<file path="config.mk">
export PLATFORM = asap7
export DESIGN_NAME = atcaxi2tluh500_source_alloc_flat
export DESIGN_NICKNAME = d
export VERILOG_FILES = /design/src/rtl/atcaxi2tluh500_source_alloc_if.sv /design/src/rtl/atcaxi2tluh500_source_alloc.sv /design/src/flat_wrapper.sv
export SDC_FILE = /design/constraint.sdc
export NUM_CORES = 1
export LEC_CHECK = 0
export BUFFER_PORTS_ARGS = -buffer_cell BUFx4_ASAP7_75t_R
export CAP_MARGIN = 20
export CORE_AREA = 1 1 5.1 5.3
export CORNER = TC
export DETAILED_ROUTE_END_ITERATION = 16
export DIE_AREA = 0 0 6.1 6.3
export GPL_TIMING_DRIVEN = 0
export PLACE_DENSITY = 0.79
export SLEW_MARGIN = 10
export SYNTH_ARGS = -nofsm -noshare
export SYNTH_HDL_FRONTEND = slang
export SYNTH_SLANG_ARGS = --single-unit
</file>
<file path="constraint.sdc">
# times in ps, capacitances in fF
create_clock -name aclk -period 600 [get_ports aclk]
set_input_delay 60 -clock aclk [delete_from_list [all_inputs] [get_ports aclk]]
set_output_delay 60 -clock aclk [all_outputs]
set_load 2 [all_outputs]
</file>
<file path="src/rtl/atcaxi2tluh500_source_alloc_if.sv">
`default_nettype none
// ============================================================================
// Module   : atcaxi2tluh500_source_alloc_if
// Brief    : Allocate/release handshake and status bundle for the source-ID
//            allocator of the AXI-to-TileLink-UH bridge.
// Revision : 1.0 - initial release
// ============================================================================
interface atcaxi2tluh500_source_alloc_if #(
    parameter int N = 4
);
    localparam int W = $clog2(N);

    // Allocation channel
    logic         alloc_valid;
    logic         alloc_ready;
    logic [W-1:0] alloc_id;

    // Release channel
    logic         free_valid;
    logic [W-1:0] free_id;

    // Status and error reporting
    logic [N-1:0] busy;
    logic [W:0]   count;
    logic         full;
    logic         empty;
    logic         err_dfree;
    logic         err_clr;

    // Allocator side
    modport slave (
        output alloc_valid, alloc_id, busy, count, full, empty, err_dfree,
        input  alloc_ready, free_valid, free_id, err_clr
    );

    // Issue/return logic side
    modport master (
        input  alloc_valid, alloc_id, busy, count, full, empty, err_dfree,
        output alloc_ready, free_valid, free_id, err_clr
    );
endinterface
`default_nettype wire

</file>
<file path="src/rtl/atcaxi2tluh500_source_alloc.sv">
`default_nettype none
// ============================================================================
// Module   : atcaxi2tluh500_source_alloc
// Brief    : Source-ID allocator. Hands out the lowest free TileLink source
//            ID on each accepted allocation and releases it when the matching
//            D-channel response retires. Flags illegal releases (sticky).
// Revision : 1.0 - initial release
// ============================================================================
module atcaxi2tluh500_source_alloc #(
    parameter int N = 4
) (
    input  wire logic                          aclk,
    input  wire logic                          aresetn,
    atcaxi2tluh500_source_alloc_if.slave       bus
);
    localparam int W = $clog2(N);
    localparam logic [W:0] C_FULL_COUNT = (W+1)'(N);

    logic [N-1:0] r_busy;
    logic [W:0]   r_count;
    logic         r_err_dfree;

    logic [N-1:0] w_free_oh;
    logic [W-1:0] w_alloc_id;
    logic         w_alloc_valid;
    logic         w_alloc_fire;
    logic [N-1:0] w_free_dec;
    logic         w_free_ok;
    logic         w_err_set;
    logic [N-1:0] w_busy_set;
    logic [N-1:0] w_busy_clr;

    // Lowest clear bit of busy as a onehot; all-ones busy yields zero.
    assign w_free_oh     = ~r_busy & (r_busy + 1'b1);
    assign w_alloc_valid = ~(&r_busy);
    assign w_alloc_fire  = w_alloc_valid & bus.alloc_ready;

    // Onehot-to-binary encode of the free slot.
    always_comb begin
        w_alloc_id = '0;
        for (int k = 0; k < N; k++) begin
            if (w_free_oh[k]) begin
                w_alloc_id = w_alloc_id | W'(k);
            end
        end
    end

    // Decode free_id; out-of-range IDs match no bit, so they are never "ok".
    always_comb begin
        w_free_dec = '0;
        for (int k = 0; k < N; k++) begin
            w_free_dec[k] = (bus.free_id == W'(k));
        end
    end

    assign w_free_ok  = bus.free_valid & (|(r_busy & w_free_dec));
    assign w_err_set  = bus.free_valid & ~w_free_ok;
    assign w_busy_set = w_alloc_fire ? w_free_oh  : '0;
    assign w_busy_clr = w_free_ok    ? w_free_dec : '0;

    // Busy vector and outstanding count; set and clear of different bits can
    // coincide because the search never selects a currently-busy bit.
    always_ff @(posedge aclk or negedge aresetn) begin
        if (!aresetn) begin
            r_busy  <= '0;
            r_count <= '0;
        end else begin
            r_busy <= (r_busy | w_busy_set) & ~w_busy_clr;
            case ({w_alloc_fire, w_free_ok})
                2'b10:   r_count <= r_count + 1'b1;
                2'b01:   r_count <= r_count - 1'b1;
                default: r_count <= r_count;
            endcase
        end
    end

    // Sticky illegal-free flag; a new error wins over a clear request.
    always_ff @(posedge aclk or negedge aresetn) begin
        if (!aresetn) begin
            r_err_dfree <= 1'b0;
        end else if (w_err_set) begin
            r_err_dfree <= 1'b1;
        end else if (bus.err_clr) begin
            r_err_dfree <= 1'b0;
        end
    end

    // The count must always track the number of set busy bits.
    a_count_matches_busy : assert property (
        @(posedge aclk) disable iff (!aresetn)
        r_count == (W+1)'($countones(r_busy))
    );

    assign bus.alloc_valid = w_alloc_valid;
    assign bus.alloc_id    = w_alloc_id;
    assign bus.busy        = r_busy;
    assign bus.count       = r_count;
    assign bus.full        = (r_count == C_FULL_COUNT);
    assign bus.empty       = (r_count == '0);
    assign bus.err_dfree   = r_err_dfree;
endmodule
`default_nettype wire

</file>
<file path="src/flat_wrapper.sv">
// flat-port wrapper written by rule: the top's interface ports become plain ports
module atcaxi2tluh500_source_alloc_flat 
#(
    parameter int N = 4
)
  (aclk, aresetn, bus_alloc_valid, bus_alloc_id, bus_busy, bus_count, bus_full, bus_empty, bus_err_dfree, bus_alloc_ready, bus_free_valid, bus_free_id, bus_err_clr);
  atcaxi2tluh500_source_alloc_if #(.N(N)) bus_i ();
  input  wire logic aclk;
  input  wire logic aresetn;
  output wire logic [$bits(bus_i.alloc_valid)-1:0] bus_alloc_valid;
  output wire logic [$bits(bus_i.alloc_id)-1:0] bus_alloc_id;
  output wire logic [$bits(bus_i.busy)-1:0] bus_busy;
  output wire logic [$bits(bus_i.count)-1:0] bus_count;
  output wire logic [$bits(bus_i.full)-1:0] bus_full;
  output wire logic [$bits(bus_i.empty)-1:0] bus_empty;
  output wire logic [$bits(bus_i.err_dfree)-1:0] bus_err_dfree;
  input wire logic [$bits(bus_i.alloc_ready)-1:0] bus_alloc_ready;
  input wire logic [$bits(bus_i.free_valid)-1:0] bus_free_valid;
  input wire logic [$bits(bus_i.free_id)-1:0] bus_free_id;
  input wire logic [$bits(bus_i.err_clr)-1:0] bus_err_clr;
  assign bus_alloc_valid = bus_i.alloc_valid;
  assign bus_alloc_id = bus_i.alloc_id;
  assign bus_busy = bus_i.busy;
  assign bus_count = bus_i.count;
  assign bus_full = bus_i.full;
  assign bus_empty = bus_i.empty;
  assign bus_err_dfree = bus_i.err_dfree;
  assign bus_i.alloc_ready = bus_alloc_ready;
  assign bus_i.free_valid = bus_free_valid;
  assign bus_i.free_id = bus_free_id;
  assign bus_i.err_clr = bus_err_clr;
  atcaxi2tluh500_source_alloc #(.N(N)) u_core (.aclk(aclk), .aresetn(aresetn), .bus(bus_i));
endmodule
</file>
<file path="asap7_excerpts/config.mk">
# Some lines of asap7/config.mk
# The design's config.mk overrides what is set with ?=.
export DONT_USE_CELLS          = *x1p*_ASAP7* *xp*_ASAP7*
export DONT_USE_CELLS          += SDF* ICG*
export MIN_ROUTING_LAYER       ?= M2
export MIN_CLK_ROUTING_LAYER   ?= M4
export MAX_ROUTING_LAYER       ?= M7
</file>
<file path="asap7_excerpts/tech.lef">
# Some lines of asap7/lef/asap7_tech_1x_201209.lef
LAYER M2
  TYPE ROUTING ;
  DIRECTION HORIZONTAL ;
  WIDTH 0.018 ;
  PITCH 0.045 0.036 ;
END M2
LAYER M3
  TYPE ROUTING ;
  DIRECTION VERTICAL ;
  PITCH 0.036 ;
  WIDTH 0.018 ;
END M3
LAYER M4
  TYPE ROUTING ;
  DIRECTION HORIZONTAL ;
  PITCH 0.048 ;
  WIDTH 0.024 ;
END M4
LAYER M5
  TYPE ROUTING ;
  DIRECTION VERTICAL ;
  PITCH 0.048 ;
  WIDTH 0.024 ;
END M5
LAYER M6
  TYPE ROUTING ;
  DIRECTION HORIZONTAL ;
  PITCH 0.064 ;
  WIDTH 0.032 ;
END M6
LAYER M7
  TYPE ROUTING ;
  DIRECTION VERTICAL ;
  PITCH 0.064 ;
  WIDTH 0.032 ;
  TYPE ROUTING ;
  DIRECTION VERTICAL ;
END M7
# Some lines of asap7/lef/asap7sc7p5t_28_R_1x_220121a.lef
SITE asap7sc7p5t
  CLASS CORE ;
  SIZE 0.054 BY 0.270 ;
END asap7sc7p5t
</file>
<file path="asap7_excerpts/setRC.tcl">
# Some lines of asap7/setRC.tcl
# Resistance in kohm and capacitance in fF, per um of wire. Final timing uses extracted values instead.
set_layer_rc -layer M2 -resistance 4.62311E-02 -capacitance 1.84542E-01
set_layer_rc -layer M3 -resistance 3.63251E-02 -capacitance 1.53955E-01
set_layer_rc -layer M4 -resistance 2.03083E-02 -capacitance 1.89434E-01
set_layer_rc -layer M5 -resistance 1.93005E-02 -capacitance 1.71593E-01
set_layer_rc -layer M6 -resistance 1.18619E-02 -capacitance 1.76146E-01
set_layer_rc -layer M7 -resistance 1.25311E-02 -capacitance 1.47030E-01
set_wire_rc -signal -resistance 3.23151E-02 -capacitance 1.73323E-01
set_wire_rc -clock -resistance 5.13971E-02 -capacitance 1.44549E-01
</file>
<file path="asap7_excerpts/cells.lib">
/* Parts of the Liberty data used for synthesis and timing (excerpt, values as in the source).
   Cells: for some kinds of gate, the type with the most instances after synthesis of the first run.
   It also covers part of the worst setup path after synthesis of the first run. Delay tables are
   given for some arcs of that path, cut to the rows and columns near its slews and loads. Where
   several tables fit an arc's edges, the slowest sets its delay; tables that set no delay on this
   path are left out. The other tables are samples, cut to their first index points. Units and
   nominal conditions, the same in each file, are given once. Other cells, attributes and tables are
   omitted. */
/* asap7/lib/NLDM/asap7sc7p5t_AO_RVT_TT_nldm_211120.lib.gz */
library (asap7sc7p5t_AO_RVT_TT_nldm_211120) {
  delay_model : table_lookup;
  capacitive_load_unit (1,ff);
  leakage_power_unit : "1pW";
  time_unit : "1ps";
  voltage_unit : "1V";
  nom_temperature : 25;
  nom_voltage : 0.7;
  operating_conditions (PVT_0P7V_25C) {
    process : 1;
    temperature : 25;
    voltage : 0.7;
  }
  lu_table_template (delay_template_7x7_x1) {
    variable_1 : input_net_transition;
    variable_2 : total_output_net_capacitance;
  }
  cell (AO32x1_ASAP7_75t_R) {
    area : 0.11664;
    pin (Y) {
      direction : output;
      function : "(A1 * A2 * A3) + (B1 * B2)";
      max_capacitance : 46.08;
      timing () {
        related_pin : "A3";
        timing_sense : positive_unate;
        timing_type : combinational;
        when : "(A1 * A2 * B1 * !B2)";
        cell_fall (delay_template_7x7_x1) {
          index_1 ("10, 20");
          index_2 ("1.44, 2.88, 5.76");
          values ( \
            "34.6926, 40.4249, 50.5347", \
            "37.3671, 43.119, 53.2238" \
          );
        }
      }
    }
    pin (A1) {
      direction : input;
      capacitance : 0.502399;
      rise_capacitance : 0.498511;
      fall_capacitance : 0.502399;
    }
    pin (A2) {
      direction : input;
      capacitance : 0.416872;
      rise_capacitance : 0.416872;
      fall_capacitance : 0.413182;
    }
    pin (A3) {
      direction : input;
      capacitance : 0.465327;
      rise_capacitance : 0.465327;
      fall_capacitance : 0.461051;
    }
    pin (B1) {
      direction : input;
      capacitance : 0.443051;
      rise_capacitance : 0.443051;
      fall_capacitance : 0.443037;
    }
    pin (B2) {
      direction : input;
      capacitance : 0.401133;
      rise_capacitance : 0.401133;
      fall_capacitance : 0.395474;
    }
  }
}
/* asap7/lib/NLDM/asap7sc7p5t_INVBUF_RVT_TT_nldm_220122.lib.gz */
library (asap7sc7p5t_INVBUF_RVT_TT_nldm_211120) {
  cell (INVx1_ASAP7_75t_R) {
    area : 0.04374;
    leakage_power () {
      value : 51.1588;
    }
    pin (Y) {
      direction : output;
      function : "!A";
      max_capacitance : 46.08;
    }
    pin (A) {
      direction : input;
      capacitance : 0.619928;
      rise_capacitance : 0.619928;
      fall_capacitance : 0.619647;
    }
  }
}
/* asap7/lib/NLDM/asap7sc7p5t_OA_RVT_TT_nldm_211120.lib.gz */
library (asap7sc7p5t_OA_RVT_TT_nldm_211120) {
  lu_table_template (delay_template_7x7_x1) {
    variable_1 : input_net_transition;
    variable_2 : total_output_net_capacitance;
  }
  cell (OA221x2_ASAP7_75t_R) {
    area : 0.23328;
    pin (Y) {
      direction : output;
      function : "(A1 * B1 * C) + (A1 * B2 * C) + (A2 * B1 * C) + (A2 * B2 * C)";
      max_capacitance : 92.16;
      timing () {
        related_pin : "C";
        timing_sense : positive_unate;
        timing_type : combinational;
        when : "(A1 * !A2 * B1 * !B2)";
        cell_fall (delay_template_7x7_x1) {
          index_1 ("5, 10");
          index_2 ("1.44, 2.88, 5.76");
          values ( \
            "24.9061, 28.5765, 34.503", \
            "26.4494, 30.1148, 36.0414" \
          );
        }
      }
    }
    pin (A1) {
      direction : input;
      capacitance : 0.866054;
      rise_capacitance : 0.866054;
      fall_capacitance : 0.85751;
    }
    pin (A2) {
      direction : input;
      capacitance : 0.928107;
      rise_capacitance : 0.928107;
      fall_capacitance : 0.912086;
    }
    pin (B1) {
      direction : input;
      capacitance : 0.847594;
      rise_capacitance : 0.847594;
      fall_capacitance : 0.840203;
    }
    pin (B2) {
      direction : input;
      capacitance : 0.912555;
      rise_capacitance : 0.912555;
      fall_capacitance : 0.898038;
    }
    pin (C) {
      direction : input;
      capacitance : 0.898124;
      rise_capacitance : 0.897594;
      fall_capacitance : 0.898124;
    }
  }
}
/* asap7/lib/NLDM/asap7sc7p5t_SEQ_RVT_TT_nldm_220123.lib */
library (asap7sc7p5t_SEQ_RVT_TT_nldm_220123) {
  power_lut_template (passive_power_template_7x1) {
    variable_1 : input_transition_time;
  }
  cell (DFFASRHQNx1_ASAP7_75t_R) {
    area : 0.37908;
    leakage_power () {
      value : 288.555;
    }
    pin (QN) {
      direction : output;
      function : "IQN";
      max_capacitance : 46.08;
    }
    pin (CLK) {
      direction : input;
      capacitance : 0.462899;
      rise_capacitance : 0.462899;
      fall_capacitance : 0.461096;
      internal_power () {
        when : "(!D * !RESETN * !SETN * !QN)";
        rise_power (passive_power_template_7x1) {
          index_1 ("5, 10, 20");
          values ( \
            "0.267014, 0.264108, 0.259228" \
          );
        }
      }
    }
    pin (D) {
      direction : input;
      capacitance : 0.561679;
      rise_capacitance : 0.561679;
      fall_capacitance : 0.558755;
    }
    pin (RESETN) {
      direction : input;
      capacitance : 0.73979;
      rise_capacitance : 0.73979;
      fall_capacitance : 0.737324;
    }
    pin (SETN) {
      direction : input;
      capacitance : 1.07945;
      rise_capacitance : 1.07724;
      fall_capacitance : 1.07945;
    }
    ff (IQN,IQNN) {
      clear : "!SETN";
      clocked_on : "CLK";
      next_state : "!D";
      preset : "!RESETN";
    }
  }
}
/* asap7/lib/NLDM/asap7sc7p5t_SIMPLE_RVT_TT_nldm_211120.lib.gz */
library (asap7sc7p5t_SIMPLE_RVT_TT_nldm_211120) {
  lu_table_template (delay_template_7x7_x1) {
    variable_1 : input_net_transition;
    variable_2 : total_output_net_capacitance;
  }
  cell (AND2x2_ASAP7_75t_R) {
    area : 0.08748;
    leakage_power () {
      value : 149.786;
    }
    pin (Y) {
      direction : output;
      function : "(A * B)";
      max_capacitance : 92.16;
    }
    pin (A) {
      direction : input;
      capacitance : 0.483326;
      rise_capacitance : 0.483326;
      fall_capacitance : 0.470103;
    }
    pin (B) {
      direction : input;
      capacitance : 0.526322;
      rise_capacitance : 0.526025;
      fall_capacitance : 0.526322;
    }
  }
  cell (AND2x4_ASAP7_75t_R) {
    area : 0.1458;
    pin (Y) {
      direction : output;
      function : "(A * B)";
      max_capacitance : 184.32;
      timing () {
        related_pin : "B";
        timing_sense : positive_unate;
        timing_type : combinational;
        cell_fall (delay_template_7x7_x1) {
          index_1 ("5, 10");
          index_2 ("2.88, 5.76, 11.52");
          values ( \
            "18.3162, 21.3482, 26.6195", \
            "19.9531, 23.0185, 28.2811" \
          );
        }
      }
    }
    pin (A) {
      direction : input;
      capacitance : 1.02282;
      rise_capacitance : 1.02282;
      fall_capacitance : 1.00014;
    }
    pin (B) {
      direction : input;
      capacitance : 0.986417;
      rise_capacitance : 0.98545;
      fall_capacitance : 0.986417;
    }
  }
  cell (OR4x1_ASAP7_75t_R) {
    area : 0.10206;
    pin (Y) {
      direction : output;
      function : "(A) + (B) + (C) + (D)";
      max_capacitance : 46.08;
      timing () {
        related_pin : "C";
        timing_sense : positive_unate;
        timing_type : combinational;
        cell_fall (delay_template_7x7_x1) {
          index_1 ("40, 80, 160");
          index_2 ("0.72, 1.44, 2.88");
          values ( \
            "42.902, 46.9748, 53.553", \
            "48.9047, 53.1594, 59.9944", \
            "57.799, 62.252, 69.3914" \
          );
        }
      }
    }
    pin (A) {
      direction : input;
      capacitance : 0.596175;
      rise_capacitance : 0.596175;
      fall_capacitance : 0.592498;
    }
    pin (B) {
      direction : input;
      capacitance : 0.551855;
      rise_capacitance : 0.541074;
      fall_capacitance : 0.551855;
    }
    pin (C) {
      direction : input;
      capacitance : 0.547777;
      rise_capacitance : 0.537029;
      fall_capacitance : 0.547777;
    }
    pin (D) {
      direction : input;
      capacitance : 0.567232;
      rise_capacitance : 0.554792;
      fall_capacitance : 0.567232;
    }
  }
  cell (XNOR2x1_ASAP7_75t_R) {
    area : 0.17496;
    pin (Y) {
      direction : output;
      function : "(A * B) + (!A * !B)";
      max_capacitance : 46.08;
      timing () {
        related_pin : "B";
        timing_sense : negative_unate;
        timing_type : combinational;
        when : "!A";
        cell_rise (delay_template_7x7_x1) {
          index_1 ("10, 20");
          index_2 ("0.72, 1.44, 2.88");
          values ( \
            "11.5028, 14.4283, 20.1253", \
            "13.9732, 17.0987, 22.7931" \
          );
        }
      }
    }
    pin (A) {
      direction : input;
      capacitance : 1.51956;
      rise_capacitance : 1.48636;
      fall_capacitance : 1.51956;
    }
    pin (B) {
      direction : input;
      capacitance : 1.51635;
      rise_capacitance : 1.50544;
      fall_capacitance : 1.51635;
    }
  }
}
</file>
The excerpt's cells in the synthesized netlist of the first run
Instances and area
  INVx1: count 10, area of all instances 0.437 um2
  DFFASRHQNx1: count 8, area of all instances 3.033 um2
  AND2x2: count 7, area of all instances 0.612 um2
  XNOR2x1: count 2, area of all instances 0.350 um2
  OA221x2: count 1, area of all instances 0.233 um2
  AND2x4: count 1, area of all instances 0.146 um2
  AO32x1: count 1, area of all instances 0.117 um2
  OR4x1: count 1, area of all instances 0.102 um2
  other types (13): count 28, area of all instances 2.872 um2
  all cells: count 59, area of all instances 7.902 um2

Worst setup path after synthesis of the first run, arc by arc
No wires, ideal clock.
Launch
  path type: register to register
  clock arrival at the launching flip-flop: 0.0 ps
Arcs
  DFFASRHQNx1: pins CLK -> QN, edge in and out rise -> fall, slew at the input 0.0 ps, load capacitance 3.30 fF, arc delay 67.5 ps
  OR4x1: pins C -> Y, edge in and out fall -> fall, slew at the input 40.9 ps, load capacitance 1.20 fF, arc delay 45.8 ps
  BUFx6f: pins A -> Y, edge in and out fall -> fall, slew at the input 17.8 ps, load capacitance 3.98 fF, arc delay 21.3 ps
  AND2x4: pins B -> Y, edge in and out fall -> fall, slew at the input 9.3 ps, load capacitance 1.73 fF, arc delay 18.5 ps
  OA221x2: pins C -> Y, edge in and out fall -> fall, slew at the input 7.9 ps, load capacitance 0.87 fF, arc delay 24.3 ps
  AO32x1: pins A3 -> Y, edge in and out fall -> fall, slew at the input 11.8 ps, load capacitance 1.52 fF, arc delay 35.5 ps
  XNOR2x1: pins B -> Y, edge in and out fall -> rise, slew at the input 17.2 ps, load capacitance 0.56 fF, arc delay 12.6 ps
End of the path
  data arrival time: 225.5 ps
  data required time: 571.4 ps
  setup slack: 345.9 ps

==> impl_metrics.json, run 1 <==
{
  "p_leak_nw": 8.53,
  "wire_per_inst_um": 1.17,
  "die_w_um": 6.10,
  "die_area_um2": 38.4,
  "avgSynthCellArea_um2": 0.134,
  "drc_errors": 0,
  "finalCritPeriodShare_pct": 44.6,
  "rsz0062_at_grt": "no",
  "die_y_um": 6.30,
  "yosysTopAreaCellShare_pct": 38.4,
  "drt_iter0_drc": 7,
  "ys_types": 21,
  "synth_cells": 59,
  "postCtsSetupBuffers": 0,
  "max-vdd-ir-drop_mv": 2.61,
  "maxCapViolCount": 0,
  "wirelength_um": 138,
  "dp_hpwl_um": 117,
  "first_pass_iters": 2,
  "final_cell_mix": "19 x BUFx4, 10 x INVx1, 8 x DFFASRHQNx1, 8 x TIEHIx1, 7 x AND2x2",
  "outcome": "finished clean",
  "crit_chain": "OR4x1 > BUFx6f > BUFx4",
  "drive_gt1_share_pct": 43.2,
  "setup_viol": 0,
  "grt_pass1_wl_um": 231,
  "finClkSkew_ps": 2.06,
  "max-clock-path-buffers": 2,
  "grt_max_degree": 9,
  "path_clk_slew_ps": 16,
  "async_reset_ff_share_pct": 100,
  "hold_viol_final": 0,
  "tns_ps": 0,
  "tightestPinTransition_ps": 51.1,
  "slew_headroom_pct": 84.0,
  "fmax_ghz": 3.74,
  "synthTopCellsByArea": "DFFASRHQNx1 38%, AND2x2 7.7%, AO21x1 5.5%",
  "nFillCells": 92,
  "critPathSlowestCell": "DFFASRHQNx1",
  "path_class": "register to primary output",
  "yosysSeqAreaShare_pct": 38.4,
  "rows": 15,
  "ys_ff_latch": 8,
  "yosysWarnings": 1,
  "path_max_fanout": 5,
  "ant_nets": 0,
  "fin_util_pct": 68.5,
  "hp-class": "primary input to async pin",
  "grt_pass1_vias": 605,
  "viasPerCell": 5.22,
  "final_common_cell": "BUFx4",
  "powerDensity_nw_per_um2": 7870,
  "gp_congestion": 0.489,
  "finalCriticalPeriod_ps": 267,
  "dr_total_vias": 616,
  "ys.flop_type": "DFFASRHQNx1",
  "netlist_area_um2": 7.90,
  "cts_resized": 0,
  "clock-sinks": 8,
  "clk_latency_ps": 38,
  "crit_path_max_incr_delay_ps": 75,
  "postCtsHoldBufs": 0,
  "area_growth_pct": 42.3,
  "endpoint_kind": "primary output",
  "arrival_ps": 207,
  "seq_area_um2": 3.03,
  "port_buffers": 19,
  "multiInputGateArea_um2": 4.24,
  "start_kind": "register",
  "report.final.slew_viol_count": 0,
  "worst_ep_required_time_ps": 540,
  "numCtsBuffers": 3,
  "core_um2": 16.4,
  "overflow": 0,
  "antenna_cells": 0,
  "initial_core_util_pct": 48.2,
  "cts_root_buffer": "BUFx2",
  "grt_use_total_pct": 4.78,
  "cts_tree": "done",
  "h-tree-depth": 1,
  "yosysTopAreaCell": "DFFASRHQNx1",
  "finalNetCount": 97,
  "ios": 20
}
[metal layers]
layer / vias up / share of wire (%) / global-route usage [%] / wire length (µm)
M1: 242 / - / - / -
M4: 17 / 10 / 2.87 / 14
M2: 317 / 35 / 9.46 / 48
M6: 0 / 0 / 0 / 0
M7: - / 0 / 0 / 0
M3: 40 / 46 / 8.30 / 63
M5: 0 / 8.0 / 3.26 / 11
[logic make-up (layout without fill, tap and decap cells)]
kind of cell,count (synthesis),after routing,share of synthesized area [%]
AOI/OAI and AO/OA,15,15,22.1
DFF,8,8,38.4
xor gates and xnor gates,4,4,8.49
buffers and inverters,11,33,7.38
and+or+nand+nor,20,20,23.1
other,1,8,0.554
[critical path, delay by kind of cell (launching register included)]
kind          cells  cell delay (ps)
buf+inv           2               47
flops             1               75
simple gates      1               47
[through the flow]
step           instance area [µm²]  instances  setup slack [ps]  total power [mW]  hold slack [ps]
2_1_floorplan                 8.21         66               346            0.0606             38.8
3_3_place_gp                  11.0        115               340            0.0785             57.3
3_5_place_dp                  11.0        115               341            0.0788             57.6
4_1_cts                       11.2        118               333            0.0891             19.0
5_1_grt                       11.2        118               328            0.0918             17.8
6_report                      11.2        118               333            0.0885             18.8
[Yosys cell counts, drive strengths merged (2+ instances only)]
cell type  count
AND2           8
AND3           4
AO21           5
DFFASRHQN      8
INV           10
NAND2          4
OA21           3
OAI21          2
OR3            2
XNOR2          4
[flip-flops by register name (all words and copies together) (netlist names)]
register and cells:
u_core.bus.busy 4, u_core.bus.count 3, u_core.bus.err_dfree 1
[power breakdown]
group	switching, mW	leakage, nW	internal (mW)
combinational	0.0197	6.83	0.0300
clock	0.00532	0.205	0.00511
sequential	0.00637	1.49	0.0220
[final timing paths]
check	start	endpoint	slack (ps)	depth (start not counted)
setup / recovery	u_core.bus.busy[0]	bus_alloc_valid	333	3
max in group asynchronous	aresetn	u_core.bus.count[1]	566	1
min in group aclk	bus_err_clr	u_core.bus.err_dfree	36	2
hold reg to reg	u_core.bus.err_dfree	u_core.bus.err_dfree	57	1
hold / removal	aresetn	u_core.bus.busy[2]	19	1
setup reg to reg	u_core.bus.busy[0]	u_core.bus.count[2]	344	6
[final cells by class]
cell class	count	share of cell area (%)
Multi-Input combinational cell	39	37.7
Clock buffer	3	1.95
Timing Repair Buffer	19	17.3
Sequential cell	8	27.0
Inverter	10	3.89
Buffer	1	1.30
Tie cell	8	3.11
Tap cell	30	7.78
Power figures use the tool's default switching activity.
==> run 2: changes to the inputs <==
--- a/config.mk
+++ b/config.mk
@@ -7,12 +7,11 @@
 export LEC_CHECK = 0
 export BUFFER_PORTS_ARGS = -buffer_cell BUFx4_ASAP7_75t_R
 export CAP_MARGIN = 20
-export CORE_AREA = 1 1 5.1 5.3
+export CORE_UTILIZATION = 45
 export CORNER = TC
 export DETAILED_ROUTE_END_ITERATION = 16
-export DIE_AREA = 0 0 6.1 6.3
 export GPL_TIMING_DRIVEN = 0
-export PLACE_DENSITY = 0.79
+export PLACE_DENSITY = 0.77
 export SLEW_MARGIN = 10
 export SYNTH_ARGS = -nofsm -noshare
 export SYNTH_HDL_FRONTEND = slang
==> constraint.sdc (replaced) <==
# times in ps, capacitances in fF
create_clock -name aclk -period 220 [get_ports aclk]
set_input_delay 22 -clock aclk [delete_from_list [all_inputs] [get_ports aclk]]
set_output_delay 22 -clock aclk [all_outputs]
set_load 2 [all_outputs]
==> run 2 against run 1 <==
The run now ends with setup timing unresolved; sequential cell count is the same; die area shrank 0.30%; final cell count grew 7.6%; design area grew 7.8%; clock power grew to 2.7 times the previous value; routed wire length grew 16%; hold slack lost 9.7 ps; sequential power grew to 2.7 times the previous value; register-to-register slack lost 370 ps; critical path depth grew 2; clock skew shrank 0.24 ps; non-clock buffer count grew 9; largest cell class unchanged.
==> impl_metrics.json, run 2 (synthesis results as in run 1) <==
{
  "outcome": "complete, but fails checks",
  "violations": "setup timing",
  "routed-wl-m3_um": 74,
  "m4WireLength_um": 18,
  "wl_m2_um": 54,
  "final_common_cell": "BUFx4",
  "wirelength_um": 160,
  "max-clock-path-buffers": 2,
  "cts_root_buffer": "BUFx2",
  "slew_headroom_pct": 83.1,
  "nFillCells": 83,
  "cp.buffers_inverters": 0,
  "holdWs_ps": 9.10,
  "cts_tree": "done",
  "path_max_fanout": 5,
  "port_buffers": 19,
  "clk_latency_ps": 38,
  "wire_per_inst_um": 1.26,
  "drt_iter0_drc": 0,
  "report.final.slew_viol_count": 0,
  "drive_gt1_share_pct": 50.5,
  "antenna_cells": 0,
  "core_um2": 16.8,
  "setup_ws_ps": -28.5,
  "placed_area_um2": 11.0,
  "p_leak_nw": 9.73,
  "dr_total_vias": 685,
  "finalCritPeriodShare_pct": 113,
  "grt_pass1_vias": 632,
  "clock-sinks": 8,
  "finClkSkew_ps": 1.82,
  "seq_area_um2": 3.03,
  "initial_core_util_pct": 46.9,
  "start_kind": "register",
  "final_area_um2": 12.1,
  "die_y_um": 6.19,
  "crit_chain": "OR4x1 > AND2x4 > OA221x2 > AO32x1 > XNOR2x1",
  "path_class": "register to register",
  "area_growth_pct": 53.3,
  "numCtsBuffers": 3,
  "largest_reg_flops": 4,
  "powerDensity_nw_per_um2": 21100,
  "critPathSlowestCell": "DFFASRHQNx1",
  "grt_max_degree": 9,
  "max-vdd-ir-drop_mv": 6.60,
  "rsz0062_at_grt": "yes",
  "drc_errors": 0,
  "gp_congestion": 0.472,
  "die_w_um": 6.19,
  "tightestPinTransition_ps": 54.0,
  "path_clk_slew_ps": 16,
  "setup_viol": 4,
  "rows": 15,
  "viasPerCell": 5.39,
  "overflow": 0,
  "finalCriticalPeriod_ps": 248,
  "multiInputGateArea_um2": 4.30,
  "endpoint_kind": "register",
  "crit_path_max_incr_delay_ps": 74,
  "ant_nets": 0,
  "grt_pass1_wl_um": 251,
  "dp_hpwl_um": 122,
  "hold_viol_final": 0,
  "h-tree-depth": 1,
  "ios": 20,
  "fmax_ghz": 4.02,
  "final_cell_mix": "16 x BUFx4, 9 x INVx1, 8 x DFFASRHQNx1, 8 x TIEHIx1",
  "critPathTopFamily": "simple AND/OR/NAND/NOR gates",
  "maxCapViolCount": 0,
  "first_pass_iters": 1,
  "grt_use_total_pct": 5.61,
  "die_area_um2": 38.3,
  "worst_ep_required_time_ps": 238,
  "finalNetCount": 106,
  "arrival_ps": 267,
  "hp-class": "primary input to register",
  "tns_ps": -87.4
}
run 2: worst register-to-register path, stage delays in order (launching register included):
cell and delay, ps:
DFFASRHQNx1 74, OR4x1 55, AND2x4 26, OA221x2 25
AO32x1 35, XNOR2x1 14
run 2: cell type report:
class                      instances  share of cell area [%]
multi-input combinational         39                    35.5
sequential                         8                    25.0
timing repair buffer              29                    23.7
tap                               30                    7.22
inverter                          10                    3.85
tie                                8                    2.89
clock buffer                       3                    1.81
run 2: report_power, final:
group          total (mW)  switching (mW)  internal [mW]
logic               0.151          0.0607         0.0903
registers          0.0761          0.0160         0.0601
clock network      0.0285          0.0146         0.0139
run 2: per-layer routing:
metal	share of wire, %	global-route usage, %	vias to the layer above
M6	0	0	0
M7	0	0	-
M1	-	-	261
M4	11	2.93	18
M3	46	9.81	43
M2	34	11.6	363
M5	8.1	3.72	0
run 2: repair_timing:
item | in CTS | in global routing
hold buffers | 3 | 0
setup buffers | 5 | 3
pin swaps | 3 | 4
hold endpoints to repair | 9 | 0
gates resized for setup | 4 | 4
endpoints found under the setup margin | 5 | 6
run 2: final timing paths:
kind,endpoint,depth (start not counted),startpoint,slack (ps)
worst max-delay path,u_core.bus.count[2],5,u_core.bus.busy[1],-28
worst min-delay path,u_core.bus.err_dfree,3,bus_free_valid,9
min in group asynchronous,u_core.bus.busy[0],3,aresetn,17
worst min register to register,u_core.bus.err_dfree,1,u_core.bus.err_dfree,57
worst max register to register,u_core.bus.count[2],5,u_core.bus.busy[1],-28
max in group asynchronous,u_core.bus.count[0],3,aresetn,189
run 2: metrics by stage:
step	std cells	utilization (%)	power [mW]	worst slack, ps
2_1_floorplan	66	-	0.166	-30.7
3_3_place_gp	115	65.5	0.214	-38.9
3_5_place_dp	115	65.5	0.215	-38.8
4_1_cts	125	70.4	0.248	-27.9
5_1_grt	127	71.9	0.265	-32.7
6_report	127	71.9	0.256	-28.5
==> run 3: changes to the inputs <==
--- a/config.mk
+++ b/config.mk
@@ -7,11 +7,13 @@
 export LEC_CHECK = 0
 export BUFFER_PORTS_ARGS = -buffer_cell BUFx4_ASAP7_75t_R
 export CAP_MARGIN = 20
-export CORE_UTILIZATION = 45
+export CELL_PAD_IN_SITES_DETAIL_PLACEMENT = 1
+export CELL_PAD_IN_SITES_GLOBAL_PLACEMENT = 1
+export CORE_UTILIZATION = 34
 export CORNER = TC
 export DETAILED_ROUTE_END_ITERATION = 16
 export GPL_TIMING_DRIVEN = 0
-export PLACE_DENSITY = 0.77
+export PLACE_DENSITY = 0.76
 export SLEW_MARGIN = 10
 export SYNTH_ARGS = -nofsm -noshare
 export SYNTH_HDL_FRONTEND = slang
==> run 3 against run 2 <==
The run still ends with setup timing unresolved; total power down 1.5%; via count shrank 0.58%; worst setup slack improved by 6.6 ps; die area rose by 21%.
==> impl_metrics.json, run 3 (synthesis results as in run 1) <==
{
  "nFillCells": 183,
  "cts_tree": "done",
  "finalNetCount": 106,
  "grt_pass1_vias": 697,
  "initial_core_util_pct": 36.2,
  "dr_total_vias": 681,
  "drive_gt1_share_pct": 50.5,
  "die_w_um": 6.82,
  "report.final.slew_viol_count": 0,
  "clock-sinks": 8,
  "hp-class": "primary input to register",
  "powerDensity_nw_per_um2": 20700,
  "holdWs_ps": 9.79,
  "antenna_cells": 0,
  "clk_latency_ps": 37,
  "core_um2": 21.8,
  "start_kind": "register",
  "arrival_ps": 261,
  "hold_viol_final": 0,
  "ant_nets": 0,
  "grt_pass1_wl_um": 299,
  "crit_path_max_incr_delay_ps": 71,
  "fmax_ghz": 4.14,
  "area_growth_pct": 54.1,
  "p_leak_nw": 9.62,
  "grt_max_degree": 9,
  "grt_use_total_pct": 5.63,
  "numCtsBuffers": 3,
  "finalCritPeriodShare_pct": 110,
  "path_clk_slew_ps": 15,
  "endpoint_kind": "register",
  "dp_hpwl_um": 142,
  "max-vdd-ir-drop_mv": 5.93,
  "first_pass_iters": 1,
  "multiInputGateArea_um2": 4.30,
  "wire_per_inst_um": 1.40,
  "setup_viol": 3,
  "violations": "setup timing",
  "p_total_mw": 0.252,
  "outcome": "complete, but fails checks",
  "tightestPinTransition_ps": 52.4,
  "finClkSkew_ps": 2.15,
  "drt_iter0_drc": 0,
  "tns_ps": -55.6,
  "slew_headroom_pct": 83.6,
  "fin_util_pct": 55.8,
  "setup_ws_ps": -21.8,
  "wirelength_um": 184,
  "drc_errors": 0,
  "rows": 17,
  "crit_chain": "OR4x1 > AND2x4 > OA221x2 > AO32x1 > XNOR2x1",
  "h-tree-depth": 1,
  "ios": 20,
  "die_y_um": 6.82,
  "max-clock-path-buffers": 2,
  "die_area_um2": 46.5,
  "finalCriticalPeriod_ps": 242,
  "gp_congestion": 0.507,
  "final_common_cell": "BUFx4",
  "path_max_fanout": 4,
  "path_class": "register to register",
  "final_area_um2": 12.2,
  "overflow": 0,
  "worst_ep_required_time_ps": 239,
  "largest_reg_flops": 4,
  "placed_area_um2": 11.1,
  "final_cell_mix": "17 x BUFx4, 9 x INVx1, 8 x DFFASRHQNx1, 8 x TIEHIx1",
  "viasPerCell": 5.20,
  "port_buffers": 19,
  "seq_area_um2": 3.03,
  "critPathSlowestCell": "DFFASRHQNx1",
  "cts_root_buffer": "BUFx2",
  "rsz0062_at_grt": "yes",
  "maxCapViolCount": 0
}
==> run 3: area by class of cell <==
type                       instances  area share [%]
multi-input combinational         39            35.3
clock buffer                       3            1.80
sequential                         8            24.9
tap                               34            8.14
inverter                          10            3.71
timing repair buffer              29            23.2
tie                                8            2.87
==> run 3: timing repair <==
action | CTS | global route
setup buffers | 7 | 0
endpoints found under the setup margin | 5 | 6
gates resized for setup | 3 | 2
pin swaps | 4 | 2
hold endpoints to repair | 9 | 0
cloned | 0 | 0
hold buffers | 3 | 0
==> run 3: worst paths after layout <==
path | start | endpoint | slack, ps | cells after the start
setup / recovery | u_core.bus.busy[1] | u_core.bus.count[2] | -22 | 5
hold / removal | bus_free_valid | u_core.bus.err_dfree | 10 | 3
setup reg to reg | u_core.bus.busy[1] | u_core.bus.count[2] | -22 | 5
hold reg to reg | u_core.bus.err_dfree | u_core.bus.err_dfree | 57 | 1
max in group asynchronous | aresetn | u_core.bus.busy[0] | 187 | 3
min in group asynchronous | aresetn | u_core.bus.busy[3] | 18 | 3
==> run 3: routing by layer <==
| metal | share of wire, % | global-route usage [%] | up-vias | wire length [µm] |
|---|---|---|---|---|
| M1 | - | - | 259 | - |
| M2 | 33 | 9.66 | 373 | 61 |
| M3 | 49 | 11.3 | 39 | 91 |
| M4 | 10 | 2.67 | 10 | 19 |
| M5 | 6.0 | 4.20 | 0 | 11 |
| M6 | 0 | 0 | 0 | 0 |
| M7 | 0 | 0 | - | 0 |
==> run 3: worst max-delay path: cells and delay by family (launching register included) <==
kind            cells  cell delay [ps]
flops               1               71
simple gates        2               77
xor+xnor            1               14
compound gates      2               61
==> run 3: power by group <==
part           internal, mW  switching (mW)  total [mW]
sequential           0.0601          0.0155      0.0756
combinational        0.0883          0.0599       0.148
clock                0.0139          0.0140      0.0280
total                 0.162          0.0894       0.252
==> run 3: metrics by stage <==
step / worst slack (ps) / instances
finish: -21.8 / 131
global route: -26.7 / 131
CTS: -21.2 / 131
detailed placement: -40.0 / 119
global placement: -40.2 / 119
floorplan: -30.7 / 66
